This design was run with a modified .lib file in place of the original IHP SG13G2 PDK's. Gate delays, capacitances and power were changed (see the excerpt below), so these are not the results of the original IHP SG13G2. The PDK's .lef, .gds and wire RC files are unchanged.

--- config.mk ---
export PLATFORM = ihp-sg13g2
export DESIGN_NAME = aes_entropy_responder
export DESIGN_NICKNAME = d
export VERILOG_FILES = /design/src/rtl/aes_entropy_responder.sv
export SDC_FILE = /design/constraint.sdc
export NUM_CORES = 1
export LEC_CHECK = 0
export BUFFER_PORTS_ARGS = -buffer_cell sg13g2_buf_2
export CAP_MARGIN = 0
export CORE_AREA = 24 24 271 274
export CTS_CLUSTER_DIAMETER = 50
export DETAILED_ROUTE_END_ITERATION = 12
export DIE_AREA = 0 0 295 298
export LIB_FILES = /design/modified/sg13g2_stdcell_typ_1p20V_25C.lib
export PLACE_DENSITY_LB_ADDON = 0.15
export SYNTH_ARGS = -nofsm -noshare
export SYNTH_HDL_FRONTEND = slang
export SYNTH_SLANG_ARGS = --single-unit
--- constraint.sdc ---
create_clock -name clk_i -period 0.8 [get_ports clk_i]
set_input_delay 0.16 -clock clk_i [delete_from_list [all_inputs] [get_ports clk_i]]
set_output_delay 0.16 -clock clk_i [all_outputs]
set_load 0.005 [all_outputs]
--- src/rtl/aes_entropy_responder.sv ---
// rtl/aes_entropy_responder.sv - entropy endpoint: buffers 128-bit genbits blocks
// and serves them as 32-bit words on a req/ack handshake, LSB word first.
module aes_entropy_responder #(
  parameter int unsigned EntropyWidth = 32,
  parameter int unsigned GenBitsWidth = 128,
  parameter int unsigned Depth        = 2,
  localparam int unsigned Words       = GenBitsWidth / EntropyWidth,
  localparam int unsigned LvlW        = $clog2(Depth * Words + 1)
) (
  input  logic                    clk_i,
  input  logic                    rst_ni,
  input  logic                    enable_i,
  input  logic                    clr_i,
  input  logic                    gen_valid_i,
  output logic                    gen_ready_o,
  input  logic [GenBitsWidth-1:0] gen_bits_i,
  input  logic                    gen_fips_i,
  input  logic                    entropy_req_i,
  output logic                    entropy_ack_o,
  output logic [EntropyWidth-1:0] entropy_o,
  output logic                    entropy_fips_o,
  output logic [LvlW-1:0]         level_o,
  output logic [15:0]             underrun_cnt_o
);

  localparam int unsigned PtrW  = (Depth > 1) ? $clog2(Depth) : 1;
  localparam int unsigned CntW  = $clog2(Depth + 1);
  localparam int unsigned WselW = (Words > 1) ? $clog2(Words) : 1;

  logic [GenBitsWidth-1:0] mem_bits_q [Depth];
  logic [Depth-1:0]        mem_fips_q;

  logic [PtrW-1:0]  rptr_q, rptr_d;
  logic [PtrW-1:0]  wptr_q, wptr_d;
  logic [CntW-1:0]  cnt_q, cnt_d;
  logic [WselW-1:0] wsel_q, wsel_d;
  logic [15:0]      urun_q, urun_d;

  logic full, empty, push, ack, pop, starve, last_word;

  logic [GenBitsWidth-1:0]                head_bits;
  logic [Words-1:0][EntropyWidth-1:0]     head_words;

  function automatic logic [PtrW-1:0] ptr_inc(input logic [PtrW-1:0] p);
    return (p == PtrW'(Depth - 1)) ? '0 : p + PtrW'(1);
  endfunction

  // Flush outranks everything: no push, ack or underrun in a clr_i cycle.
  always_comb begin
    full        = (cnt_q == CntW'(Depth));
    empty       = (cnt_q == '0);
    gen_ready_o = enable_i && !full && !clr_i;
    push        = gen_valid_i && gen_ready_o;
    ack         = entropy_req_i && enable_i && !empty && !clr_i;
    last_word   = (wsel_q == WselW'(Words - 1));
    pop         = ack && last_word;
    starve      = entropy_req_i && enable_i && empty && !clr_i;
  end

  always_comb begin
    rptr_d = rptr_q;
    wptr_d = wptr_q;
    cnt_d  = cnt_q;
    wsel_d = wsel_q;
    urun_d = urun_q;
    if (clr_i) begin
      rptr_d = '0;
      wptr_d = '0;
      cnt_d  = '0;
      wsel_d = '0;
      urun_d = '0;
    end else begin
      if (push) begin
        wptr_d = ptr_inc(wptr_q);
      end
      if (ack) begin
        wsel_d = last_word ? '0 : wsel_q + WselW'(1);
      end
      if (pop) begin
        rptr_d = ptr_inc(rptr_q);
      end
      case ({push, pop})
        2'b10:   cnt_d = cnt_q + CntW'(1);
        2'b01:   cnt_d = cnt_q - CntW'(1);
        default: cnt_d = cnt_q;
      endcase
      if (starve && (urun_q != 16'hFFFF)) begin
        urun_d = urun_q + 16'd1;
      end
    end
  end

  always_ff @(posedge clk_i) begin
    if (!rst_ni) begin
      rptr_q <= '0;
      wptr_q <= '0;
      cnt_q  <= '0;
      wsel_q <= '0;
      urun_q <= '0;
    end else begin
      rptr_q <= rptr_d;
      wptr_q <= wptr_d;
      cnt_q  <= cnt_d;
      wsel_q <= wsel_d;
      urun_q <= urun_d;
    end
  end

  // Payload storage needs no reset: it is only observable behind ack.
  always_ff @(posedge clk_i) begin
    if (push) begin
      mem_bits_q[wptr_q] <= gen_bits_i;
      mem_fips_q[wptr_q] <= gen_fips_i;
    end
  end

  assign head_bits      = mem_bits_q[rptr_q];
  assign head_words     = head_bits;
  assign entropy_ack_o  = ack;
  assign entropy_o      = ack ? head_words[wsel_q] : '0;
  assign entropy_fips_o = ack ? mem_fips_q[rptr_q] : 1'b0;
  assign level_o        = LvlW'(cnt_q) * LvlW'(Words) - LvlW'(wsel_q);
  assign underrun_cnt_o = urun_q;

endmodule

--- ihp-sg13g2_excerpts/config.mk ---
# Excerpt of ihp-sg13g2/config.mk
# The design's config.mk overrides what is set with ?=.
export DONT_USE_CELLS += \
sg13g2_lgcp_1 \
sg13g2_sighold \
sg13g2_slgcp_1 \
sg13g2_dfrbp_2
export CORE_MARGIN ?= 17.5
export PLACE_DENSITY ?= 0.65
export MIN_ROUTING_LAYER    ?= Metal2
export MAX_ROUTING_LAYER    ?= Metal5
--- ihp-sg13g2_excerpts/tech.lef ---
# Excerpt of ihp-sg13g2/lef/sg13g2_tech.lef
LAYER Metal1
  TYPE ROUTING ;
  DIRECTION HORIZONTAL ;
  PITCH 0.42 ;
  WIDTH 0.16 ;
END Metal1
LAYER Metal2
  TYPE ROUTING ;
  DIRECTION VERTICAL ;
  PITCH 0.48 ;
  WIDTH 0.20 ;
END Metal2
LAYER Metal3
  TYPE ROUTING ;
  DIRECTION HORIZONTAL ;
  PITCH 0.42 ;
  WIDTH 0.20 ;
END Metal3
LAYER Metal4
  TYPE ROUTING ;
  DIRECTION VERTICAL ;
  PITCH 0.48 ;
  WIDTH 0.20 ;
END Metal4
LAYER Metal5
  TYPE ROUTING ;
  DIRECTION HORIZONTAL ;
  PITCH 0.42 ;
  WIDTH 0.20 ;
END Metal5
# Excerpt of ihp-sg13g2/lef/sg13g2_stdcell.lef
SITE CoreSite
  CLASS CORE ;
  SIZE 0.48 BY 3.78 ;
END CoreSite
--- ihp-sg13g2_excerpts/setRC.tcl ---
# Excerpt of ihp-sg13g2/setRC.tcl
# kohm/um and pF/um, for estimates until the routed wires are extracted.
set_layer_rc -layer Metal2 -resistance 2.53519E-03 -capacitance 1.69121E-04
set_layer_rc -layer Metal3 -resistance 1.54329E-03 -capacitance 1.82832E-04
set_layer_rc -layer Metal4 -resistance 6.31424E-04 -capacitance 1.66454E-04
set_layer_rc -layer Metal5 -resistance 6.84051E-04 -capacitance 8.57431E-05
set_wire_rc -signal -resistance 2.07259E-03 -capacitance 1.73072E-04
set_wire_rc -clock -resistance 2.48603E-03 -capacitance 1.44812E-04
--- ihp-sg13g2_excerpts/modified/cells.lib ---
/* modified .lib: these are not the original PDK's values */
/* Excerpt of the modified library that the flow read. It holds, for a selection of cell families,
   the type with the most total area after synthesis of the first run. Some cells of the worst setup
   path after synthesis of the first run are included. Some of that path's arcs have their delay
   table, with only the index points near the path's slews and loads. Where several tables fit an
   arc's edges, the slowest sets its delay; tables that set no delay on this path are left out. The
   other tables are samples, cut to their first index points. Other cells, attributes and tables are
   omitted. */
/* /design/modified/sg13g2_stdcell_typ_1p20V_25C.lib (modified) */
library (sg13g2_stdcell_typ_1p20V_25C) {
  delay_model : table_lookup;
  capacitive_load_unit (1,pf);
  leakage_power_unit : "1pW";
  time_unit : "1ns";
  voltage_unit : "1V";
  nom_voltage : 1.2;
  power_lut_template (POWER_7x7ds1) {
    variable_1 : input_transition_time;
    variable_2 : total_output_net_capacitance;
  }
  lu_table_template (TIMING_DELAY_7x7ds1) {
    variable_1 : input_net_transition;
    variable_2 : total_output_net_capacitance;
  }
  power_lut_template (passive_POWER_7x1ds1) {
    variable_1 : input_transition_time;
  }
  cell (sg13g2_a21oi_1) {
    area : 9.072;
    cell_leakage_power : 232.388;
    pin (Y) {
      direction : "output";
      function : "!((A1*A2)+B1)";
      max_capacitance : 0.3;
      timing () {
        related_pin : "B1";
        timing_sense : negative_unate;
        timing_type : combinational;
        when : "(A1 * !A2)";
        cell_rise (TIMING_DELAY_7x7ds1) {
          index_1 ("0.0186, 0.0966, 0.174");
          index_2 ("0.001, 0.0234");
          values ( \
            "0.0415967, 0.167209", \
            "0.0671857, 0.200332", \
            "0.082779, 0.23192" \
          );
        }
      }
      internal_power () {
        related_pin : "B1";
        rise_power (POWER_7x7ds1) {
          index_1 ("0.0186, 0.0966, 0.174");
          index_2 ("0.001, 0.0234, 0.039");
          values ( \
            "0.00257959, 0.00309428, 0.0030468", \
            "0.00251122, 0.00280801, 0.00286326", \
            "0.00268836, 0.00271996, 0.0027884" \
          );
        }
      }
    }
    pin (A1) {
      direction : "input";
      capacitance : 0.00379754;
    }
    pin (A2) {
      direction : "input";
      capacitance : 0.00384236;
    }
    pin (B1) {
      direction : "input";
      capacitance : 0.00362665;
    }
  }
  cell (sg13g2_and2_1) {
    area : 9.072;
    cell_leakage_power : 161.004;
    pin (X) {
      direction : "output";
      function : "(A*B)";
      max_capacitance : 0.3;
      timing () {
        related_pin : "A";
        timing_sense : positive_unate;
        timing_type : combinational;
        cell_rise (TIMING_DELAY_7x7ds1) {
          index_1 ("0.0186, 0.0966, 0.174");
          index_2 ("0.001, 0.0234");
          values ( \
            "0.053038, 0.108066", \
            "0.0787898, 0.134596", \
            "0.0956888, 0.152156" \
          );
        }
      }
    }
    pin (A) {
      direction : "input";
      capacitance : 0.00325448;
    }
    pin (B) {
      direction : "input";
      capacitance : 0.00324623;
    }
  }
  cell (sg13g2_buf_1) {
    area : 7.2576;
    pin (X) {
      direction : "output";
      function : "A";
      max_capacitance : 0.3;
      timing () {
        related_pin : "A";
        timing_sense : positive_unate;
        timing_type : combinational;
        cell_fall (TIMING_DELAY_7x7ds1) {
          index_1 ("0.0186, 0.0966, 0.174");
          index_2 ("0.0234, 0.039");
          values ( \
            "0.0582611, 0.077098", \
            "0.0767534, 0.0956259", \
            "0.0882706, 0.107202" \
          );
        }
      }
    }
    pin (A) {
      direction : "input";
      capacitance : 0.00221812;
    }
  }
  cell (sg13g2_buf_4) {
    area : 14.5152;
    pin (X) {
      direction : "output";
      function : "A";
      max_capacitance : 1.2;
      timing () {
        related_pin : "A";
        timing_sense : positive_unate;
        timing_type : combinational;
        cell_fall (TIMING_DELAY_7x7ds1) {
          index_1 ("0.0186, 0.0966, 0.174");
          index_2 ("0.001, 0.0936");
          values ( \
            "0.0337201, 0.0683888", \
            "0.0539164, 0.0891297", \
            "0.0672435, 0.103583" \
          );
        }
      }
    }
    pin (A) {
      direction : "input";
      capacitance : 0.00362811;
    }
  }
  cell (sg13g2_buf_8) {
    area : 23.5872;
    cell_leakage_power : 1350.75;
    pin (X) {
      direction : "output";
      function : "A";
      max_capacitance : 2.4;
    }
    pin (A) {
      direction : "input";
      capacitance : 0.00839446;
    }
  }
  cell (sg13g2_dfrbpq_1) {
    area : 48.9888;
    cell_leakage_power : 1082.29;
    pin (Q) {
      direction : "output";
      function : "IQ";
      max_capacitance : 0.3;
      timing () {
        related_pin : "CLK";
        timing_sense : non_unate;
        timing_type : rising_edge;
        cell_rise (TIMING_DELAY_7x7ds1) {
          index_1 ("0.0186, 0.0966");
          index_2 ("0.001, 0.0234, 0.039");
          values ( \
            "0.0812822, 0.115209, 0.137733", \
            "0.100819, 0.135045, 0.15763" \
          );
        }
      }
    }
    pin (CLK) {
      direction : "input";
      capacitance : 0.00293586;
      internal_power () {
        rise_power (passive_POWER_7x1ds1) {
          index_1 ("0.0186, 0.0966, 0.174");
          values ( \
            "0.00916884, 0.00884821, 0.00887013" \
          );
        }
      }
    }
    pin (D) {
      direction : "input";
      capacitance : 0.0015048;
    }
    pin (RESET_B) {
      direction : "input";
      capacitance : 0.00539186;
    }
    ff (IQ,IQN) {
      clear : "RESET_B'";
      clocked_on : "CLK";
      next_state : "D";
    }
  }
  cell (sg13g2_inv_1) {
    area : 5.4432;
    cell_leakage_power : 83.1642;
    pin (Y) {
      direction : "output";
      function : "!(A)";
      max_capacitance : 0.3;
      timing () {
        related_pin : "A";
        timing_sense : negative_unate;
        timing_type : combinational;
        cell_rise (TIMING_DELAY_7x7ds1) {
          index_1 ("0.0186, 0.0966, 0.174");
          index_2 ("0.001, 0.0234, 0.039");
          values ( \
            "0.0170687, 0.0704644, 0.106354", \
            "0.0330617, 0.105725, 0.143044", \
            "0.0410512, 0.133655, 0.175327" \
          );
        }
      }
    }
    pin (A) {
      direction : "input";
      capacitance : 0.00407178;
    }
  }
  cell (sg13g2_mux2_1) {
    area : 18.144;
    cell_leakage_power : 256.193;
    pin (X) {
      direction : "output";
      function : "(!S*A0)+(S*A1)";
      max_capacitance : 0.3;
      timing () {
        related_pin : "A0";
        timing_sense : positive_unate;
        timing_type : combinational;
        cell_rise (TIMING_DELAY_7x7ds1) {
          index_1 ("0.0186, 0.0966");
          index_2 ("0.001, 0.0234");
          values ( \
            "0.0489904, 0.092782", \
            "0.0710123, 0.11501" \
          );
        }
      }
      internal_power () {
        related_pin : "S";
        rise_power (POWER_7x7ds1) {
          index_1 ("0.0186, 0.0966");
          index_2 ("0.001, 0.0234");
          values ( \
            "0.0112552, 0.0117271", \
            "0.0111419, 0.0115899" \
          );
        }
      }
    }
    pin (A0) {
      direction : "input";
      capacitance : 0.00311422;
    }
    pin (A1) {
      direction : "input";
      capacitance : 0.00323076;
    }
    pin (S) {
      direction : "input";
      capacitance : 0.00565635;
    }
  }
  cell (sg13g2_nand2b_1) {
    area : 9.072;
    cell_leakage_power : 216.078;
    pin (Y) {
      direction : "output";
      function : "!(!A_N*B)";
      max_capacitance : 0.3;
      timing () {
        related_pin : "A_N";
        timing_sense : positive_unate;
        timing_type : combinational;
        cell_fall (TIMING_DELAY_7x7ds1) {
          index_1 ("0.0186, 0.0966");
          index_2 ("0.001, 0.0234");
          values ( \
            "0.0357107, 0.090451", \
            "0.0540691, 0.109148" \
          );
        }
      }
    }
    pin (A_N) {
      direction : "input";
      capacitance : 0.00230945;
    }
    pin (B) {
      direction : "input";
      capacitance : 0.00311613;
    }
  }
  cell (sg13g2_nor2_1) {
    area : 7.2576;
    cell_leakage_power : 158.384;
    pin (Y) {
      direction : "output";
      function : "!(A+B)";
      max_capacitance : 0.3;
      timing () {
        related_pin : "A";
        timing_sense : negative_unate;
        timing_type : combinational;
        cell_rise (TIMING_DELAY_7x7ds1) {
          index_1 ("0.0186, 0.0966, 0.174");
          index_2 ("0.001, 0.0234, 0.039");
          values ( \
            "0.0230713, 0.0951044, 0.144483", \
            "0.0360858, 0.112222, 0.161767", \
            "0.0431574, 0.127158, 0.177334" \
          );
        }
      }
    }
    pin (A) {
      direction : "input";
      capacitance : 0.00428736;
    }
    pin (B) {
      direction : "input";
      capacitance : 0.00411587;
    }
  }
  cell (sg13g2_o21ai_1) {
    area : 9.072;
    cell_leakage_power : 189.96;
    pin (Y) {
      direction : "output";
      function : "!((A1+A2)*B1)";
      max_capacitance : 0.3;
      timing () {
        related_pin : "A1";
        timing_sense : negative_unate;
        timing_type : combinational;
        cell_rise (TIMING_DELAY_7x7ds1) {
          index_1 ("0.0186, 0.0966");
          index_2 ("0.001, 0.0234, 0.039");
          values ( \
            "0.0340892, 0.11405, 0.168802", \
            "0.0486276, 0.130576, 0.185473" \
          );
        }
      }
    }
    pin (A1) {
      direction : "input";
      capacitance : 0.0034727;
    }
    pin (A2) {
      direction : "input";
      capacitance : 0.00344082;
    }
    pin (B1) {
      direction : "input";
      capacitance : 0.00330592;
    }
  }
  cell (sg13g2_or4_1) {
    area : 14.5152;
    cell_leakage_power : 212.226;
    pin (X) {
      direction : "output";
      function : "(A+B+C+D)";
      max_capacitance : 0.3;
      timing () {
        related_pin : "A";
        timing_sense : positive_unate;
        timing_type : combinational;
        cell_rise (TIMING_DELAY_7x7ds1) {
          index_1 ("0.0186, 0.0966, 0.174");
          index_2 ("0.001, 0.0234, 0.039");
          values ( \
            "0.055391, 0.112497, 0.148728", \
            "0.0907166, 0.147697, 0.183941", \
            "0.115127, 0.17312, 0.209232" \
          );
        }
      }
    }
    pin (A) {
      direction : "input";
      capacitance : 0.00326069;
    }
    pin (B) {
      direction : "input";
      capacitance : 0.00314641;
    }
    pin (C) {
      direction : "input";
      capacitance : 0.00310513;
    }
    pin (D) {
      direction : "input";
      capacitance : 0.00300169;
    }
  }
  cell (sg13g2_tiehi) {
    area : 7.2576;
    cell_leakage_power : 59.2274;
    pin (L_HI) {
      direction : "output";
      function : "1";
    }
  }
  cell (sg13g2_xnor2_1) {
    area : 14.5152;
    cell_leakage_power : 259.04;
    pin (Y) {
      direction : "output";
      function : "!(A^B)";
      max_capacitance : 0.3;
      timing () {
        related_pin : "A";
        timing_sense : non_unate;
        timing_type : combinational;
        cell_rise (TIMING_DELAY_7x7ds1) {
          index_1 ("0.0186, 0.0966");
          index_2 ("0.001, 0.0234, 0.039");
          values ( \
            "0.0511323, 0.17523, 0.259766", \
            "0.0770215, 0.205468, 0.290346" \
          );
        }
      }
    }
    pin (A) {
      direction : "input";
      capacitance : 0.00685858;
    }
    pin (B) {
      direction : "input";
      capacitance : 0.00620774;
    }
  }
}
(results with the modified .lib)
======== Use of the excerpt's cells after synthesis of the first run ========
cells by type
  library cell      count  area (um^2)
  dfrbpq_1          281    13,765.9
  mux2_1            261    4,735.6
  a21oi_1           43     390.1
  buf_8             16     377.4
  nand2b_1          38     344.7
  buf_1             21     152.4
  nor2_1            18     130.6
  buf_4             8      116.1
  o21ai_1           10     90.7
  or4_1             6      87.1
  xnor2_1           6      87.1
  and2_1            7      63.5
  inv_1             11     59.9
  tiehi             1      7.3
  other types (19)  188    3,623.3
  all cells         915    24,031.7

======== Worst setup path after synthesis of the first run, arc by arc ========
No wires, ideal clock.
launch
  path type ............................... input to output
  input arrival ........................... 0.1600 ns
arcs
  library cell  pins      transitions   input transition (ns)  output load (pF)  arc delay (ns)  arrival at the output (ns)
  buf_4         A to X    fall to fall  0.0000                 0.0151            0.0342          0.1942
  nand3b_1      A_N to Y  fall to fall  0.0141                 0.0035            0.0510          0.2452
  buf_4         A to X    fall to fall  0.0322                 0.0428            0.0530          0.2982
  nand2b_1      A_N to Y  fall to fall  0.0254                 0.0022            0.0402          0.3384
  buf_1         A to X    fall to fall  0.0166                 0.0269            0.0620          0.4004
  buf_1         A to X    fall to fall  0.0487                 0.0366            0.0814          0.4818
  a21oi_1       B1 to Y   fall to rise  0.0645                 0.0050            0.0799          0.5617
end of the path
  arrival time ............................ 0.5617 ns
  data required time ...................... 0.6400 ns
  setup slack ............................. 0.0783 ns

(results with the modified .lib)
==> run summary, run 1 <==
Layout Skew: 5.60 ps
Ranking of synthesized cells by area: dfrbpq_1 (57%), mux2_1 (20%), mux4_1 (10%)
HPWL Detailed: 34600 um
XOR/XNOR share of the synthesized area: 0.483%
Internal power: 0.0319 W
Max-fanout violation count: 0
Setup crit end: entropy_o[31]
Cts hold-fix bufs: 0
Reg2Reg Setup Slack: 70 ps
CP Depth: 7
Worst flop-to-flop path startpoint: cnt_q[0]
Tapcell Cnt: 0
Die W: 295 um
CP dominant cell by count: buf_16
Mux cell area share after synthesis: 29.9%
Synth-to-layout area growth: 35.5%
Clk buf depth: 3
Distinct cells, synth: 33
Delay-heaviest family, CP: buffers and inverters
Worst Path Required: 640 ps
Mapped Area: 24000 sq um
Num rows: 65
Crit path from: wsel_q[1]
Detail Route Antenna Nets: 0
Wire length on Metal4: 133 um
Crit. End Element: output port
First-pass GRT wire length: 67700 um
Worst EP arrival: 670 ps
Hold WC Path Type: input port to register
Clock Sinks: 281
Fill cell count: 3163
FF-to-FF path depth: 6
N_diodes: 0
DR DRC count: 0
Final Max Slew Viols: 0
Critical-path cell list: buf_16 -> buf_8 -> buf_16 -> mux4_1 -> nand2b_1 -> a21oi_2 -> buf_2
Sw frac: 17.0%
Maxcap violations: 0
Largest net degree at the start of global routing: 9
Highest clock rate: 1210 MHz
Gr ovfl total: 0
Post-route worst setup slack: -27.9 ps
# nets final: 1660
Tightest Pin Transition: 152 ps
H-tree lvl count: 3
First-pass DRT Iterations: 4
Wl on Metal2: 23500 um
Fraction of layout cells with a size suffix above 1: 28.9%
VDD IR max: 0.0261 V
Worst path bufs/invs: 4
Tcrit/Tclk final: 103%
Clk root buf: buf_8
Clock latency on the worst-skew pair: 160 ps
Initial DRC Count: 277
Placeable Area: 60600 sq um
Initial core utilization: 39.6%
Leakage power: 2420 nW
Antenna violations before repair: 0
Power density over the cells: 1180 nW/um^2
DR vias/cell: 5.30
Synth cell count leaders: dfrbpq_1 (281), mux2_1 (261), mux4_1 (64)
Dpl cell area: 28600 sq um
Wire length per cell: 29.0 um
Count leader, synth: dfrbpq_1
Status: finished, violations left
Max-slew headroom: 93.9%
CP max FO: 8
RSZ-0062 raised after global routing: yes
Complex-gate fraction of the synthesized area: 2.29%
Vias in the first global route: 9477
Top cell type's share of synthesized area: 57.3%
Crit Path Class: register to output port
Synthesized-area fraction occupied by and/or/nand/nor cells: 5.88%
Setup violators final: 14
I/O pins: 190
Metal3 WL post-DR: 21500 um
Post-Route WL: 45200 um
Syn_area_per_cell: 26.3 sq um
Minimum clock period: 828 ps
Die ar.: 87900 sq um
Largest family of logic cells by synthesized area: multiplexers
Mapped Cells: 915
Clock power share: 44.0%
Failing checks: negative setup slack
Sw Pwr: 0.00653 W
Sequential share of power: 48.4%
Seq cells post-synth: 281
Total negative slack: -168 ps
Hold Vio Cnt, Final: 0
Post-layout instance area: 32600 sq um
Total CTS buffers: 56
Worst setup SP type: register
GRT Total Usage: 6.63%
Chip height: 298 um
Port Buf Inserts: 189
Yosys warns: 1
Slowest cell on the critical path: mux4_1
Share of power burned in combinational logic: 7.6%
Gpl congestion: 0.506
Max incr delay on CP: 120 ps
Vias: 8251
CTS clk-pin slew, worst paths: 10 ps
CTS tree: done
Reg-to-Reg End: underrun_cnt_o[3]
Register area share after synthesis: 57.3%
Top cell type by total area after synthesis: dfrbpq_1
Ys flop type: dfrbpq_1
## worst reg2reg max path, stage by stage, from the launching register on
cell and delay (ps):
dfrbpq_2 90, or2_1 100, buf_1 40, buf_1 70
or4_1 190, a21oi_2 70, mux2_1 100
## power groups by stage
stage          logic [W]  clock network (W)  registers, W
6_report         0.00293             0.0169        0.0186
2_1_floorplan    0.00221                  0        0.0184
5_1_grt          0.00318             0.0177        0.0188
3_5_place_dp     0.00283                  0        0.0187
3_3_place_gp     0.00282                  0        0.0187
4_1_cts          0.00291             0.0172        0.0186
## metrics by stage
stage	hold slack, ps	util [%]	setup WS (ps)	std cells	power, W
3_5_place_dp	168	47.2	-10.9	1434	0.0215
4_1_cts	88.1	52.7	-57.4	1530	0.0387
3_3_place_gp	167	47.2	-4.65	1434	0.0215
5_1_grt	84.4	53.7	-89.0	1556	0.0397
2_1_floorplan	160	-	78.3	1195	0.0206
6_report	114	53.7	-27.9	1556	0.0385
## registers in the layout, indices dropped and copies added (netlist names), named ones only
register	cells
mem_bits_q	256
underrun_cnt_o	16
cnt_q	2
mem_fips_q	2
wsel_q	2
rptr_q	1
wptr_q	1
## layout make-up
cell class | count | area, sq um | area share [%]
sequential | 281 | 13800 | 42.3
multi-input combinational | 544 | 9520 | 29.2
timing repair buffer | 350 | 4410 | 13.5
clock buffer | 75 | 2640 | 8.10
tie | 281 | 2040 | 6.26
clock inverter | 14 | 123 | 0.379
inverter | 11 | 59.9 | 0.184
## how the worst min path moves through the flow
stage	start	endpoint	slack, ps	depth (start not counted)
after detailed placement	mem_bits_q[1][27]	mem_bits_q[1][27]	170	1
after global placement	mem_bits_q[0][68]	mem_bits_q[0][68]	170	1
after floorplan	underrun_cnt_o[7]	underrun_cnt_o[7]	160	2
final	gen_bits_i[103]	mem_bits_q[0][103]	110	2
after CTS	gen_bits_i[61]	mem_bits_q[1][61]	90	2
after global routing	gen_bits_i[77]	mem_bits_q[0][77]	80	2
## per-layer routing
layer   GRT usage, %  share of wire [%]  vias to the layer above
Metal1             -                  -                     4619
Metal2          14.7                 52                     3609
Metal3          12.0                 48                       23
Metal4             0               0.29                        0
Metal5             0                  0                        -
## kinds of logic (layout without fill, tap and decap cells)
| logic type | after synthesis | in the layout |
|---|---|---|
| compound gates | 58 | 58 |
| xor+xnor | 8 | 8 |
| buf+inv | 89 | 450 |
| flops | 281 | 281 |
| mux | 325 | 325 |
| other cells | 1 | 281 |
| simple gates | 153 | 153 |
## timing repair
action / in CTS / in global routing
gates cloned: 0 / 0
pin swaps: 22 / 24
setup buffers: 7 / 29
resized for setup: 79 / 51
setup endpoints to repair: 34 / 37
## placed cells by master (no fill, tap or decap), types with 3 or more instances in the layout
cell / n
a21oi_1: 13
a21oi_2: 32
and2_1: 7
and4_1: 3
buf_1: 59
buf_16: 62
buf_2: 222
buf_4: 15
buf_8: 67
dfrbpq_1: 277
dfrbpq_2: 4
inv_1: 11
inv_2: 8
inv_4: 6
mux2_1: 261
mux4_1: 64
nand2_1: 12
nand2_2: 26
nand2b_1: 37
nand3_1: 9
nand3b_1: 5
nand4_1: 11
nor2_1: 16
nor2_2: 3
nor2b_1: 3
nor3_1: 6
o21ai_1: 10
or4_1: 6
tiehi: 281
xnor2_1: 6
Note: power is estimated with default switching activity, not from simulation.
==> inputs of run 2 (changes only) <==
CORE_AREA = 24 24 240 243   (was 24 24 271 274)
DIE_AREA = 0 0 264 267   (was 0 0 295 298)
SKIP_LAST_GASP = 1   (was default)
(results with the modified .lib)
==> run summary, run 2 (synthesis results as in run 1) <==
Worst setup SP type: register
Hold Vio Cnt, Final: 0 (unchanged)
Tcrit/Tclk final: 103% (-0.65 points)
Post-route worst setup slack: -22.7 ps (+5.18 ps)
Final total power: 0.0387 W (+0.70%)
Commonest non-fill, non-tap cell in the layout: tiehi
Most frequent cells in the layout: tiehi (281), dfrbpq_1 (278), mux2_1 (261)
HPWL Detailed: 34600 um (about the same)
Internal power: 0.0322 W (+0.85%)
VDD IR max: 0.0452 V (+73%)
Cts hold-fix bufs: 0 (unchanged)
Clk root buf: buf_8
Fraction of layout cells with a size suffix above 1: 27.2% (-1.7 points)
Vias: 8379 (+1.6%)
Post-Route WL: 44600 um (-1.3%)
Critical-path cell list: buf_8 -> buf_16 -> buf_1 -> mux4_1 -> nand2b_1 -> a21oi_2 -> buf_2
Crit path from: wsel_q[1]
Detail Route Antenna Nets: 0 (unchanged)
Delay-heaviest family, CP: buffers and inverters
Chip height: 267 um (-10%)
HP Start: gen_bits_i[51]
Port Buf Inserts: 189 (unchanged)
Gpl congestion: 0.545 (+7.7%)
Max incr delay on CP: 140 ps (+20 ps)
CTS clk-pin slew, worst paths: 10 ps (about the same)
# nets final: 1655 (-0.30%)
Gr ovfl total: 0 (unchanged)
Antenna violations before repair: 0 (unchanged)
Max-fanout violation count: 0 (unchanged)
Grt Metal3 use: 13.5% (+1.5 points)
Sequential share of power: 48.1% (-0.3 points)
Dpl cell area: 28500 sq um (-0.49%)
Highest clock rate: 1220 MHz (+0.63%)
Crit Path Class: register to output port
Max FFs per register: 256 (unchanged)
Crit. End Element: output port
CP max FO: 5 (-3)
Slowest cell on the critical path: mux4_1
Placeable Area: 46500 sq um (-23%)
First-pass DRT Iterations: 4 (unchanged)
Total CTS buffers: 53 (-5.4%)
Total negative slack: -205 ps (-37.4 ps)
Leakage power: 1540 nW (-36%)
Clk buf depth: 3 (unchanged)
Worst flop-to-flop path startpoint: cnt_q[0]
Metal2 Use GR: 20.1% (+5.4 points)
Sw Pwr: 0.00653 W (about the same)
Initial core utilization: 51.6% (+12 points)
Biggest register: mem_bits_q
GR Layer Usage Metal4: 0% (unchanged)
Setup violators final: 19 (+5)
Final Max Slew Viols: 0 (unchanged)
Vias in the first global route: 9522 (+0.47%)
Max-slew headroom: 93.8% (-0.14 points)
Largest net degree at the start of global routing: 9 (unchanged)
Worst Path Required: 640 ps (about the same)
Tapcell Cnt: 0 (unchanged)
Clock Sinks: 281 (unchanged)
Layout Skew: 3.50 ps (-2.10 ps)
CTS tree: done
Die ar.: 70500 sq um (-20%)
Power density over the cells: 1200 nW/um^2 (+1.6%)
Tightest Pin Transition: 155 ps (+3.55 ps)
RSZ-0062 raised after global routing: yes
GRT Total Usage: 8.26% (+1.6 points)
N_diodes: 0 (unchanged)
Wire length per cell: 28.7 um (-1.1%)
Status: finished, violations left
Share of power burned in combinational logic: 7.5% (about the same)
Maxcap violations: 0 (unchanged)
Worst EP arrival: 660 ps (about the same)
Initial DRC Count: 356 (+29%)
Minimum clock period: 823 ps (-5.18 ps)
Sw frac: 16.9% (-0.12 points)
Hold WC Path Type: input port to register
H-tree lvl count: 3 (unchanged)
Worst path bufs/invs: 4 (unchanged)
Failing checks: negative setup slack
Clock power share: 44.3% (+0.3 points)
First-pass GRT wire length: 68100 um (+0.58%)
Post-layout instance area: 32300 sq um (-0.89%)
Clock latency on the worst-skew pair: 150 ps (about the same)
DR vias/cell: 5.40 (+1.7%)
Synth-to-layout area growth: 34.3%
Num rows: 57 (-12%)
Grt peak-use layer: Metal2
I/O pins: 190 (unchanged)
DR DRC count: 0 (unchanged)
Die W: 264 um (-11%)
-- run 2: metal layers --
metal / up-vias / wire length [um]
Metal2: 3742 / 24500
Metal3: 43 / 19900
Metal5: - / 0
Metal1: 4594 / -
Metal4: 0 / 149
-- run 2: timing repair --
action                                  CTS  global route
setup buffers                            21            13
resized for setup                        68            27
endpoints found under the setup margin   33            45
pin swaps                                32             9
cloned                                    0             0
-- run 2: metrics by stage --
step                      utilization, %  setup WS, ps  std cells  hold WS [ps]
final                               69.4         -22.7       1553           116
after global routing                69.4         -80.8       1553          88.3
after CTS                           68.8         -45.8       1543          91.1
after detailed placement            61.2         -17.3       1434           168
after global placement              61.2         -2.82       1434           167
after floorplan                        -          78.3       1195           160
-- run 2: power groups by stage --
stage	Combinational, W	Clock, W	Sequential (W)
final	0.00293	0.0172	0.0187
after global routing	0.00316	0.0178	0.0188
after CTS	0.00289	0.0173	0.0187
after detailed placement	0.00282	0	0.0187
after global placement	0.00277	0	0.0187
after floorplan	0.00221	0	0.0184
-- run 2: final cells by class --
class | instances | area, sq um
inverter | 11 | 59.9
fill | 1970 | 14300
tie | 281 | 2040
sequential | 281 | 13800
clock buffer | 74 | 2700
clock inverter | 14 | 109
multi-input combinational | 544 | 9480
timing repair buffer | 348 | 4120
-- run 2: path summary, 6_finish.rpt --
| path | cells past startpoint | endpoint | slack, ps |
|---|---|---|---|
| worst max-delay path | 7 | entropy_o[12] | -20 |
| worst min-delay path | 2 | mem_bits_q[1][51] | 120 |
| worst max register to register | 7 | underrun_cnt_o[8] | 60 |
| worst min register to register | 1 | mem_bits_q[1][26] | 170 |
-- run 2: worst register-to-register path: stages, from the launching register on --
cell	delay, ps
dfrbpq_1	90
or2_1	100
buf_1	40
buf_1	70
nor4_2	90
buf_2	70
nand3_1	70
a221oi_1	150
==> inputs of run 3 (changes only) <==
SETUP_SLACK_MARGIN = 0.15   (was default)
(results with the modified .lib)
==> run summary, run 3 (synthesis results as in run 1) <==
Fraction of layout cells with a size suffix above 1: 29.1% (+1.9 points)
CP max FO: 8 (+3)
Detail Route Antenna Nets: 0 (unchanged)
Sw frac: 16.6% (-0.26 points)
Initial DRC Count: 311 (-13%)
Hold WC Path Type: input port to register
Crit. End Element: output port
Clk buf depth: 3 (unchanged)
# nets final: 1692 (+2.2%)
Sw Pwr: 0.00629 W (-3.8%)
Largest net degree at the start of global routing: 9 (unchanged)
Tightest Pin Transition: 146 ps (-9.55 ps)
Dpl cell area: 28600 sq um (+0.44%)
Placeable Area: 46500 sq um (unchanged)
Slowest cell on the critical path: mux4_1
First-pass DRT Iterations: 4 (unchanged)
Highest clock rate: 1210 MHz (-0.56%)
Critical-path cell list: buf_8 -> buf_16 -> buf_16 -> mux4_1 -> nand2_2 -> a21oi_2 -> buf_2
Max-fanout violation count: 0 (unchanged)
I/O pins: 190 (unchanged)
First-pass GRT wire length: 66100 um (-3.0%)
CTS clk-pin slew, worst paths: 10 ps (about the same)
Gpl congestion: 0.542 (-0.62%)
Biggest register: mem_bits_q
Placed Instances: 1436 (+0.14%)
Post-Route WL: 45100 um (+1.1%)
Sequential share of power: 49.2% (+1.1 points)
Worst EP arrival: 670 ps (about the same)
Fill cell count: 1891 (-4.0%)
Final Max Slew Viols: 0 (unchanged)
Worst Path Required: 640 ps (about the same)
Num rows: 57 (unchanged)
Minimum clock period: 827 ps (+4.59 ps)
Post-route worst setup slack: -27.3 ps (-4.59 ps)
Finished Layout Cells: 1583 (+1.9%)
DR DRC count: 0 (unchanged)
Antenna violations before repair: 0 (unchanged)
Failing checks: negative setup slack
Die ar.: 70500 sq um (unchanged)
Worst setup SP type: register
Share of power burned in combinational logic: 7.8% (+0.3 points)
Clock power share: 42.9% (-1.4 points)
Clk root buf: buf_8
H-tree lvl count: 3 (unchanged)
Delay-heaviest family, CP: buffers and inverters
VDD IR max: 0.0132 V (-71%)
Worst path bufs/invs: 4 (unchanged)
Leakage power: 1540 nW (-0.27%)
Max incr delay on CP: 130 ps (about the same)
Clock latency on the worst-skew pair: 150 ps (about the same)
Total CTS buffers: 50 (-5.7%)
Power density over the cells: 1130 nW/um^2 (-5.7%)
Status: finished, violations left
Tcrit/Tclk final: 103% (+0.57 points)
Maxcap violations: 0 (unchanged)
Port Buf Inserts: 189 (unchanged)
Post-layout instance area: 33400 sq um (+3.6%)
N_diodes: 0 (unchanged)
Crit Path Class: register to output port
Synth-to-layout area growth: 39.1%
Clock Sinks: 281 (unchanged)
Layout Skew: 4.80 ps (+1.30 ps)
Chip height: 267 um (unchanged)
Cts hold-fix bufs: 0 (unchanged)
Die W: 264 um (unchanged)
Max FFs per register: 256 (unchanged)
Tapcell Cnt: 0 (unchanged)
Commonest non-fill, non-tap cell in the layout: tiehi
Vias: 8388 (+0.11%)
Internal power: 0.0316 W (-2.0%)
RSZ-0062 raised after global routing: yes
CP dominant cell by count: buf_16
GRT Total Usage: 8.06% (-0.20 points)
Initial core utilization: 51.6% (unchanged)
Gr ovfl total: 0 (unchanged)
Hold Vio Cnt, Final: 0 (unchanged)
Setup violators final: 18 (-1)
Max-slew headroom: 94.2% (+0.38 points)
CTS tree: done
DR vias/cell: 5.30 (-1.8%)
Vias in the first global route: 9188 (-3.5%)
Most frequent cells in the layout: tiehi (281), dfrbpq_1 (276), mux2_1 (261)
Wire length per cell: 28.5 um (-0.78%)
HPWL Detailed: 34100 um (-1.4%)
-- run 3: cell type report --
cell class	instances	area, sq um	share of cell area, %
multi-input cells	544	9550	28.5
clock inverters	9	72.6	0.217
flip-flops and latches	281	13800	41.2
inverters	11	59.9	0.179
clock buffers	69	2560	7.65
tie cells	281	2040	6.10
repair buffers	388	5390	16.1
-- run 3: stage by stage --
stage          worst slack, ps  TNS (ps)  utilization (%)  power [W]  hold WS [ps]
2_1_floorplan             90.4         0                -     0.0207           160
3_3_place_gp              22.6         0             61.5     0.0215           167
5_1_grt                  -92.0     -2130             71.8     0.0390          88.1
6_report                 -27.3      -191             71.8     0.0379           116
4_1_cts                  -62.5     -1350             68.3     0.0380          90.9
3_5_place_dp              11.1         0             61.5     0.0216           168
-- run 3: what timing repair did --
item                       4_1_cts  5_1_grt
setup endpoints to repair      308      215
setup buffers                   13       56
resized for setup               61      116
pin swaps                       22       40
-- run 3: metal layers --
metal	routed length, um	track usage (%)	vias up
Metal1	-	-	4672
Metal2	24800	19.4	3663
Metal3	19900	13.4	53
Metal4	375	0	0
Metal5	0	0	-
-- run 3: power by group through the flow --
stage          Clock, W  Combinational, W  Sequential (W)
6_report         0.0162           0.00297          0.0186
3_3_place_gp          0           0.00281          0.0187
3_5_place_dp          0           0.00286          0.0187
4_1_cts          0.0164           0.00290          0.0187
2_1_floorplan         0           0.00228          0.0184
5_1_grt          0.0170           0.00322          0.0188
-- run 3: worst paths after layout --
check	from	to	slack, ps	cells past startpoint
setup reg to reg	cnt_q[0]	underrun_cnt_o[7]	130	7
hold reg to reg	mem_bits_q[0][82]	mem_bits_q[0][82]	170	1
setup / recovery	wsel_q[0]	entropy_o[29]	-30	7
hold / removal	gen_bits_i[18]	mem_bits_q[0][18]	120	2
